<file path="config.mk">
export PLATFORM = ihp-sg13g2
export DESIGN_NAME = bin_to_bcd_seq
export DESIGN_NICKNAME = d
export VERILOG_FILES = /design/src/rtl/bin_to_bcd_seq.sv
export SDC_FILE = /design/constraint.sdc
export NUM_CORES = 1
export LEC_CHECK = 0
export BUFFER_PORTS_ARGS = -buffer_cell sg13g2_buf_2
export CAP_MARGIN = 0
export CORE_ASPECT_RATIO = 2
export CORE_MARGIN = 24
export CORE_UTILIZATION = 40
export CTS_CLUSTER_DIAMETER = 50
export DETAILED_ROUTE_END_ITERATION = 8
export PLACE_DENSITY = 0.63
export SYNTH_ARGS = -nofsm -noshare
export SYNTH_HDL_FRONTEND = slang
export SYNTH_SLANG_ARGS = --single-unit
</file>
<file path="constraint.sdc">
create_clock -name clk -period 1.69 [get_ports clk]
set_input_delay 0.2535 -clock clk [delete_from_list [all_inputs] [get_ports clk]]
set_output_delay 0.2535 -clock clk [all_outputs]
set_load 0.1 [all_outputs]
</file>
<file path="src/rtl/bin_to_bcd_seq.sv">
// rtl/bin_to_bcd_seq.sv - sequential double-dabble binary to BCD/ASCII converter
//
// Purpose: converts one BIN_W-bit word per transaction into DIGITS BCD digits,
// one input bit per clock. Optional two's-complement input (SIGNED), leading-zero
// blanking (BLANK_LZ) and an ASCII rendering for the text/glyph path.
//
// Ports:
//   clk        system clock
//   rst        synchronous reset, active-high
//   in_valid   input word offered
//   in_ready   converter idle and able to accept
//   in_bin     value to convert
//   out_valid  result available, held until accepted
//   out_ready  consumer accepts result
//   out_bcd    BCD digits, [3:0] = units
//   out_neg    input was negative (always 0 when SIGNED=0)
//   out_ndig   significant digit count (1..DIGITS)
//   out_ascii  characters, [7:0] = units character

module bin_to_bcd_seq #(
  parameter int BIN_W    = 16,
  parameter int DIGITS   = 5,
  parameter bit SIGNED   = 1'b0,
  parameter bit BLANK_LZ = 1'b1
) (
  input  logic                        clk,
  input  logic                        rst,
  input  logic                        in_valid,
  output logic                        in_ready,
  input  logic [BIN_W-1:0]            in_bin,
  output logic                        out_valid,
  input  logic                        out_ready,
  output logic [4*DIGITS-1:0]         out_bcd,
  output logic                        out_neg,
  output logic [$clog2(DIGITS+1)-1:0] out_ndig,
  output logic [8*DIGITS-1:0]         out_ascii
);

  localparam int CNT_W  = $clog2(BIN_W + 1);
  localparam int NDIG_W = $clog2(DIGITS + 1);

  // Largest magnitude must fit: unsigned needs 10**DIGITS > 2**BIN_W-1,
  // signed reserves the top digit for the sign and needs 10**(DIGITS-1) > 2**(BIN_W-1).
  function automatic bit sizing_ok();
    longint unsigned limit;
    longint unsigned pow10;
    int              need;
    limit = SIGNED ? (64'd1 << (BIN_W - 1)) : ((64'd1 << BIN_W) - 64'd1);
    need  = SIGNED ? DIGITS - 1 : DIGITS;
    pow10 = 64'd1;
    for (int i = 0; i < need; i++) begin
      if (pow10 <= limit) pow10 = pow10 * 64'd10;
    end
    return pow10 > limit;
  endfunction

  localparam bit SIZE_OK = sizing_ok();

  generate
    if (!SIZE_OK) begin : g_size_err
      $error("bin_to_bcd_seq: DIGITS too small for BIN_W/SIGNED");
    end
  endgenerate

  typedef enum logic [1:0] {
    S_IDLE  = 2'd0,
    S_SHIFT = 2'd1,
    S_FMT   = 2'd2,
    S_HOLD  = 2'd3
  } state_t;

  state_t                state_q,     state_d;
  logic [CNT_W-1:0]      cnt_q,       cnt_d;
  logic [BIN_W-1:0]      mag_q,       mag_d;
  logic [4*DIGITS-1:0]   dig_q,       dig_d;
  logic                  neg_q,       neg_d;
  logic [4*DIGITS-1:0]   out_bcd_q,   out_bcd_d;
  logic                  out_neg_q,   out_neg_d;
  logic [NDIG_W-1:0]     out_ndig_q,  out_ndig_d;
  logic [8*DIGITS-1:0]   out_ascii_q, out_ascii_d;

  logic                  in_neg;
  logic [BIN_W-1:0]      in_mag;
  logic [4*DIGITS-1:0]   dig_adj;
  logic [NDIG_W-1:0]     fmt_ndig;
  logic [8*DIGITS-1:0]   fmt_ascii;

  assign in_ready  = (state_q == S_IDLE) && !rst;
  assign out_valid = (state_q == S_HOLD);
  assign out_bcd   = out_bcd_q;
  assign out_neg   = out_neg_q;
  assign out_ndig  = out_ndig_q;
  assign out_ascii = out_ascii_q;

  // Magnitude as BIN_W-bit unsigned: negating the most negative value wraps
  // back to itself, which read unsigned is exactly 2**(BIN_W-1).
  assign in_neg = SIGNED && in_bin[BIN_W-1];
  assign in_mag = in_neg ? (~in_bin + 1'b1) : in_bin;

  // Double-dabble correction applied before every shift.
  always_comb begin : p_dabble
    dig_adj = dig_q;
    for (int d = 0; d < DIGITS; d++) begin
      if (dig_q[4*d +: 4] >= 4'd5) dig_adj[4*d +: 4] = dig_q[4*d +: 4] + 4'd3;
    end
  end

  always_comb begin : p_fmt
    fmt_ndig = NDIG_W'(1);
    for (int d = 0; d < DIGITS; d++) begin
      if (dig_q[4*d +: 4] != 4'd0) fmt_ndig = NDIG_W'(d + 1);
    end
    fmt_ascii = '0;
    for (int d = 0; d < DIGITS; d++) begin
      if (BLANK_LZ && (d >= int'(fmt_ndig))) fmt_ascii[8*d +: 8] = 8'h20;
      else                                    fmt_ascii[8*d +: 8] = {4'h3, dig_q[4*d +: 4]};
    end
    // Sign goes just left of the number when blanking, else in the top digit,
    // which the sizing rule guarantees is a zero for signed configurations.
    if (neg_q) begin
      if (BLANK_LZ) begin
        for (int d = 0; d < DIGITS; d++) begin
          if (d == int'(fmt_ndig)) fmt_ascii[8*d +: 8] = 8'h2D;
        end
      end else begin
        fmt_ascii[8*(DIGITS-1) +: 8] = 8'h2D;
      end
    end
  end

  always_comb begin : p_next
    state_d     = state_q;
    cnt_d       = cnt_q;
    mag_d       = mag_q;
    dig_d       = dig_q;
    neg_d       = neg_q;
    out_bcd_d   = out_bcd_q;
    out_neg_d   = out_neg_q;
    out_ndig_d  = out_ndig_q;
    out_ascii_d = out_ascii_q;
    unique case (state_q)
      S_IDLE: begin
        if (in_valid && in_ready) begin
          mag_d   = in_mag;
          neg_d   = in_neg;
          dig_d   = '0;
          cnt_d   = CNT_W'(BIN_W);
          state_d = S_SHIFT;
        end
      end
      S_SHIFT: begin
        {dig_d, mag_d} = {dig_adj, mag_q} << 1;
        cnt_d          = cnt_q - 1'b1;
        if (cnt_q == CNT_W'(1)) state_d = S_FMT;
      end
      S_FMT: begin
        out_bcd_d   = dig_q;
        out_neg_d   = neg_q;
        out_ndig_d  = fmt_ndig;
        out_ascii_d = fmt_ascii;
        state_d     = S_HOLD;
      end
      S_HOLD: begin
        if (out_ready) state_d = S_IDLE;
      end
      default: state_d = S_IDLE;
    endcase
  end

  always_ff @(posedge clk) begin
    if (rst) begin
      state_q     <= S_IDLE;
      cnt_q       <= '0;
      mag_q       <= '0;
      dig_q       <= '0;
      neg_q       <= 1'b0;
      out_bcd_q   <= '0;
      out_neg_q   <= 1'b0;
      out_ndig_q  <= '0;
      out_ascii_q <= '0;
    end else begin
      state_q     <= state_d;
      cnt_q       <= cnt_d;
      mag_q       <= mag_d;
      dig_q       <= dig_d;
      neg_q       <= neg_d;
      out_bcd_q   <= out_bcd_d;
      out_neg_q   <= out_neg_d;
      out_ndig_q  <= out_ndig_d;
      out_ascii_q <= out_ascii_d;
    end
  end

endmodule

</file>
# After elaboration in Yosys (flattened, before gate mapping)
# Cells that the tools add are included.
# totals
register_bits	106
wordCells	65
inputBits	20
out_inout_bits	66
# op_classes
n_eq_ne	7
n_addsub	6
reduce_logical	11
order_cmp	10
mux	24
# op_table
op	count
$pmux 20 s2	1
$pmux 16 s2	1
$mux 5	6
$ge 4x3->1 const B	5
$mux 20	1
$add 4x2->4 const B	4
$mux 16	1
$mux 4	4
$reduce_bool 4->1	4
$mux 2	5
$pmux 5 s2	1
$mux 3	3
$pmux 2 s4	1
$ge 1x3->1 const A	2
$ge 2x3->1 const A	2
$eq 5x1->1 const B	1
$sub 5x1->5 const B	1
$eq 2x2->1 const B	2
$ne 2x1->1 const B	2
$add 3x2->3 const B	1
$ge 3x3->1 const A	1
$reduce_and 3->1	1
$eq 2x1->1 const B	1
$logic_and 1x1->1	2
5 further kinds	5

# Logic depth before layout (Yosys ltp)
# Gate-level depths: netlist of run 1.
# depth
depth_word	7
depth_mapped	7

# Worst setup path after synthesis of run 1
# OpenSTA, ideal clock, no wires.
# synth_path
path_kind	input -> output
start	in rst
end	out in_ready
cell_stages	3
arrival_ns	1.482
slack_ns	-0.045
required_ns	1.436
path_cell_list	buf_1 > buf_1 > nor3_1
# synth_between
elab_chain_len	2
# synth_rtl
element	line_no	text
start, declared	27	input logic rst,
$logic_not 1->1	88	assign in_ready = (state_q == S_IDLE) && !rst;
$logic_and 1x1->1	88	
end, declared	29	output logic in_ready,
# No other way between the ends.

# Worst setup path after layout of run 1
# layout_path
start	reg state_q[0]
end	out out_valid
# layout_between
elab_chain_len	1
# layout_rtl
element	line_no	text
start, declared	72	state_t state_q, state_d;
start signal, assigned	182	state_q <= state_d;
$eq 2x2->1	89	assign out_valid = (state_q == S_HOLD);
end, declared	31	output logic out_valid,
# No other way between the ends.

==> results of run 1 <==
## worst paths after layout
kind                            startpoint          to  cells past startpoint
worst min-delay path             out_ready  state_q[1]                      3
worst min register to register    mag_q[5]    mag_q[5]                      2
worst max-delay path            state_q[0]   out_valid                      4
worst max register to register  state_q[0]    dig_q[2]                      6
## power by group through the flow
stage | Clock, mW | Sequential (mW) | Combinational [mW]
after floorplan | 0 | 2.37 | 0.291
after detailed placement | 0 | 2.36 | 0.356
after CTS | 2.05 | 2.34 | 0.358
after global routing | 2.13 | 2.35 | 0.394
after global placement | 0 | 2.36 | 0.353
final | 2.02 | 2.34 | 0.360
## state kept, by name, indices dropped and copies added, names as in the netlist
register,flops
dig_q,20
out_bcd,18
out_ndig,2
state_q,2
out_ascii,7
cnt_q,5
mag_q,16
## metal layers
| metal | vias to the layer above | GRT usage [%] | share of wire [%] |
|---|---|---|---|
| Metal1 | 1673 | - | - |
| Metal2 | 1402 | 16.3 | 56 |
| Metal3 | 49 | 8.43 | 41 |
| Metal4 | 0 | 0 | 2.6 |
| Metal5 | - | 0 | 0 |
## cell families after synthesis
family,count (synthesis),share of synthesized area (%)
muxes,12,3.21
AOI/OAI and AO/OA,90,13.1
xor gates and xnor gates,4,0.857
buffers and inverters,65,8.14
and+or+nand+nor,182,23.9
DFF,70,50.6
other,2,0.214
## cells in the final DEF, fill, tap and decap left out, drive strengths merged
cell    count
tiehi      70
nand2b     11
inv        15
tielo      11
buf       121
nor4        3
and4        1
nand3       8
a21o        3
nand2      61
o21ai      24
nor2       50
or4         3
a22oi      24
nor3       25
a221oi      1
a21oi      38
nor2b       9
or2        11
mux2       12
dfrbpq     70
xor2        4
## worst max-delay path, cell delays in order, from the launching register on
cell and delay, ps:
dfrbpq_1 270, buf_2 170, inv_4 70, nor2_1 70
buf_2 230
## cell type report
type | count | area [µm²] | area share (%)
Multi-Input combinational cell | 288 | 2790 | 32.6
Sequential cell | 70 | 3430 | 40.1
Timing Repair Buffer | 104 | 900 | 10.5
Inverter | 5 | 34.5 | 0.404
Tie cell | 81 | 588 | 6.88
Clock buffer | 17 | 749 | 8.77
Clock inverter | 10 | 54.4 | 0.637
## per-stage QoR
stage / utilization, % / hold WS, ps / total power [mW]
finish: 51.4 / 213 / 4.72
global placement: 46.5 / 288 / 2.72
CTS: 51.4 / 200 / 4.75
floorplan: - / 277 / 2.66
detailed placement: 46.5 / 293 / 2.72
global route: 51.4 / 215 / 4.87
==> reports/metrics.cfg, run 1 <==
[timing]
rsz0062_at_grt = false
worst_pin_slew_ps = 258
setup_viol = 0
skew_ps = 4.02
layout_min_cycle_time_ps = 1360
relSlewSlack_pct = 89.7
fin_tns_setup_ps = 0
finalHoldViolCount = 0
fin_crit_sh_pct = 80.6
timing.final.ws_setup_ps = 328
drv_fanout = 1
drv_slew = 0
max_freq_mhz = 734

[global_routing]
grt_pass1_vias = 3207
grt_pass1_wl_um = 21500
grt_overflow = 0
gr-usage-all-layers_pct = 5.96
grt_max_degree = 17
antenna_found_initial = 0

[routing]
wl_metal2_um = 7680
via_per_inst = 5.43
wl_um = 13700
ant_nets = 0
dr.pass1.iters = 4
wl_metal3_um = 5630
wl_per_cell_um = 23.8
drcViolationCount = 0
first_iter_violations = 171
vias = 3124
routed-wl-metal4_um = 355

[synthesis]
synth_area_mm2 = 0.00677
yosysTopAreaCell = dfrbpq_1
synthFlopType = dfrbpq_1
syn_area_per_cell_um2 = 15.9
yosysMostFrequentCell = dfrbpq_1
yosysSeqAreaShare_pct = 50.6
ys_warn_count = 1
syn-instance-count = 425
yosysTopAreaCellShare_pct = 50.6
synthDistinctLibCells = 33
synth_common_cells = dfrbpq_1 (70), nand2_1 (61), buf_1 (48)
synth_area_leaders = dfrbpq_1 (51%), nand2_1 (6.5%), buf_1 (5.1%), a21oi_1 (4.8%), nor2_1 (4.1%)
synth-seq-cells = 70

[die]
die_y_um = 232
rows = 48
tap_cells = 0
die_area_mm2 = 0.0325
fp.dieW_um = 140
coreArea_mm2 = 0.0166
start_util_pct = 40.7
boundaryPins = 86

[hold_path]
hold_path_class = input port to register

[power_and_ir_drop]
p_per_area_mw_per_mm2 = 553
combinationalPowerShare_pct = 7.6
internal_power_mw = 3.86
seqPwrFrac_pct = 49.7
p_sw_uw = 859
ir_worst_vdd_v = 0.00487
switching_share_pct = 18.2
clkPwrFrac_pct = 42.7
power.leakage_nw = 544

[worst_setup_path]
path_max_fanout = 8
cp-start-kind = register
required_ps = 1440
critPathKind = register to output pin
end_kind = output pin
worst-r2r-setup-slack_ps = 380
arrival_ps = 1110

[cts]
cts_hold_buf = 0
clock_sinks = 70
path_clk_slew_ps = 30
post_cts.repair.setup_buffers = 0
cts.path.max_buffers = 2
htreeDepth = 4
root_buffer = buf_8
cts_buffers = 17
clock_latency_ps = 290
tritoncts = done
cts-resized-gates = 0

[final_layout]
drive_above_1_share_pct = 21.6
fin_cells = 575
design_area_mm2 = 0.00854
area_delta_synth_final_pct = 26.1
fillers = 1008
n_antenna_cell = 0
nets = 587

[run_status]
violations = fanout limit
status = finished with violations

[placement]
port_buffers = 74
dp_slack_ps = 394
dp_hpwl_um = 10700
placed_cell_area_mm2 = 0.00774
gp_congestion = 0.544
dp_cells = 548

[run]
maxCapViolCount = 0

No activity file was read; power rests on OpenSTA's default activity.
==> run 2: changes to the inputs <==
--- a/config.mk
+++ b/config.mk
@@ -5,6 +5,7 @@
 export SDC_FILE = /design/constraint.sdc
 export NUM_CORES = 1
 export LEC_CHECK = 0
+export ABC_AREA = 1
 export BUFFER_PORTS_ARGS = -buffer_cell sg13g2_buf_2
 export CAP_MARGIN = 0
 export CORE_ASPECT_RATIO = 2
@@ -12,7 +13,7 @@
 export CORE_UTILIZATION = 40
 export CTS_CLUSTER_DIAMETER = 50
 export DETAILED_ROUTE_END_ITERATION = 8
-export PLACE_DENSITY = 0.63
+export PLACE_DENSITY = 0.66
 export SYNTH_ARGS = -nofsm -noshare
 export SYNTH_HDL_FRONTEND = slang
 export SYNTH_SLANG_ARGS = --single-unit
==> constraint.sdc (replaced) <==
create_clock -name clk -period 1.2 [get_ports clk]
set_input_delay 0.18 -clock clk [delete_from_list [all_inputs] [get_ports clk]]
set_output_delay 0.18 -clock clk [all_outputs]
set_load 0.1 [all_outputs]
==> run 2 against run 1 <==
Against the previous run:
- the run still ends with fanout limit unresolved
- combinational power is 120% higher
- die area fell by 3.4%
- global-route usage down 0.24 points
- synthesized area is 4.7% lower
- first-iteration DRC count decreased by 53%
- largest power group unchanged
==> reports/metrics.cfg, run 2 <==
[power_and_ir_drop]
combinationalPowerShare_pct = 11.4
internal_power_mw = 5.53
ir_worst_vdd_v = 0.00675
p_sw_mw = 1.47
clkPwrFrac_pct = 40.5
p_per_area_mw_per_mm2 = 829
switching_share_pct = 21.1
power.leakage_nw = 487
seqPwrFrac_pct = 48.1

[run_status]
violations = fanout limit
status = finished with violations

[routing]
vias = 3121
wl_per_cell_um = 21.0
drcViolationCount = 0
wl_um = 12700
wl_metal2_um = 7200
via_per_inst = 5.15
wl_metal3_um = 5400
routed-wl-metal4_um = 150
first_iter_violations = 81
ant_nets = 0
top_layer_used = Metal4
dr.pass1.iters = 4

[final_layout]
area_delta_synth_final_pct = 30.8
n_antenna_cell = 0
ff_latch_area_mm2 = 0.00343
mostFrequentLayoutCell = buf_2
final_cell_mix = buf_2 (83), nand2_1 (78), a21oi_1 (73)
regMostFlops = dig_q
drive_above_1_share_pct = 17.3
largest_register_ffs = 20
nets = 618
fillers = 934
multiInputGateArea_mm2 = 0.00233

[synthesis]
yosysTopAreaCell = dfrbpq_1
synth_common_cells = nand2_1 (78), a21oi_1 (73), dfrbpq_1 (70)
yosysSeqAreaShare_pct = 53.1
ys_warn_count = 1
synth_area_mm2 = 0.00645
synthFlopType = dfrbpq_1
synth-seq-cells = 70
synthDistinctLibCells = 21
syn-instance-count = 442
yosysMostFrequentCell = nand2_1
syn_area_per_cell_um2 = 14.6
yosysTopAreaCellShare_pct = 53.1
synth_area_leaders = dfrbpq_1 (53%), a21oi_1 (10%), nand2_1 (8.8%), buf_1 (6.2%), o21ai_1 (6.2%)

[cts]
cts.path.max_buffers = 2
tritoncts = done
htreeDepth = 4
cts_buffers = 17
path_clk_slew_ps = 30
cts_hold_buf = 0
root_buffer = buf_8
clock_sinks = 70
clock_latency_ps = 300

[die]
die_area_mm2 = 0.0314
fp.dieW_um = 138
die_y_um = 228
coreArea_mm2 = 0.0156
start_util_pct = 41.4
boundaryPins = 86
rows = 46
tap_cells = 0

[worst_setup_path]
crit_top_cell = buf_1
arrival_ps = 1330
end_kind = register
cp-start-kind = register
path_max_fanout = 8
crit_slowest_cell = dfrbpq_1
cpPeakStageDelay_ps = 240
critPathKind = register to register
critPathTopFamily = buffers and inverters
crit_chain = inv_1 -> nor2_1 -> buf_1 -> buf_1 -> o21ai_1 -> a21oi_1
required_ps = 1370
cp.buffers_inverters = 3

[global_routing]
grt_overflow = 0
grt_pass1_vias = 3121
antenna_found_initial = 0
grt_max_degree = 17
gr-usage-all-layers_pct = 5.72
grt_pass1_wl_um = 19900

[timing]
relSlewSlack_pct = 89.6
fin_tns_setup_ps = 0
max_freq_mhz = 865
rsz0062_at_grt = true
layout_min_cycle_time_ps = 1160
fin_crit_sh_pct = 96.3
drv_slew = 0
timing.hold.ws_ps = 96.3
skew_ps = 6.96
setup_viol = 0
worst_pin_slew_ps = 261
finalHoldViolCount = 0
drv_fanout = 1

[placement]
dp_hpwl_um = 10300
gp_congestion = 0.545
port_buffers = 74

[hold_path]
hold_path_class = input port to register

[run]
maxCapViolCount = 0

==> run 2: power groups by stage <==
stage	clock network, mW	logic [mW]	registers [mW]
6_report	2.84	0.796	3.37
5_1_grt	2.99	0.850	3.38
4_1_cts	2.89	0.791	3.37
3_5_place_dp	0	0.787	3.40
3_3_place_gp	0	0.781	3.40
2_1_floorplan	0	0.490	3.51
==> run 2: cell type report <==
class,instances,area share [%]
tie,81,6.96
inverter,40,2.58
sequential,70,40.6
multi-input combinational,269,27.6
clock inverter,10,0.645
timing repair buffer,119,12.7
clock buffer,17,8.87
==> run 2: cell families (layout without fill, tap and decap cells) <==
family	Yosys count	count (layout)	synth area share, %
other cells	2	81	0.225
simple gates	139	139	16.9
compound gates	129	129	18.9
xor+xnor	1	1	0.225
flops	70	70	53.1
buf+inv	101	186	10.7
==> run 2: path summary, 6_finish.rpt <==
path	start	to	slack, ps	cells after the start
max	state_q[1]	out_bcd[3]	40	6
min	in_bin[0]	mag_q[0]	100	3
max reg2reg	state_q[1]	out_bcd[3]	40	6
min reg2reg	out_ascii[35]	out_ascii[35]	300	2
==> run 2: stage by stage <==
| step | worst slack (ps) | instances | instance area, µm² | power (mW) | util, % |
|---|---|---|---|---|---|
| after CTS | 38.9 | 603 | 8420 | 7.06 | 54.0 |
| after floorplan | 119 | 521 | 7030 | 4.01 | - |
| after detailed placement | -15.4 | 576 | 7620 | 4.19 | 48.8 |
| after global placement | 94.0 | 575 | 7610 | 4.18 | 48.7 |
| after global routing | -52.8 | 606 | 8440 | 7.22 | 54.1 |
| final | 44.1 | 606 | 8440 | 7.00 | 54.1 |
==> run 2: per-layer routing <==
metal,vias up,global-route usage [%]
Metal1,1721,-
Metal2,1366,15.2
Metal3,34,8.54
Metal4,0,0
Metal5,-,0
==> run 2: worst reg2reg max path: cells and delay by family, from the launching register on <==
family                 cells  stage delay (ps)
flip-flops                 1              240
AND/OR/NAND/NOR            1              170
AO/OA/AOI/OAI              2              160
buffers and inverters      3              460
==> run 2: repair_timing <==
item / in CTS / in global routing
resized for setup: 1 / 1
endpoints found under the setup margin: 2 / 20
setup buffers: 0 / 3
cloned: 0 / 0
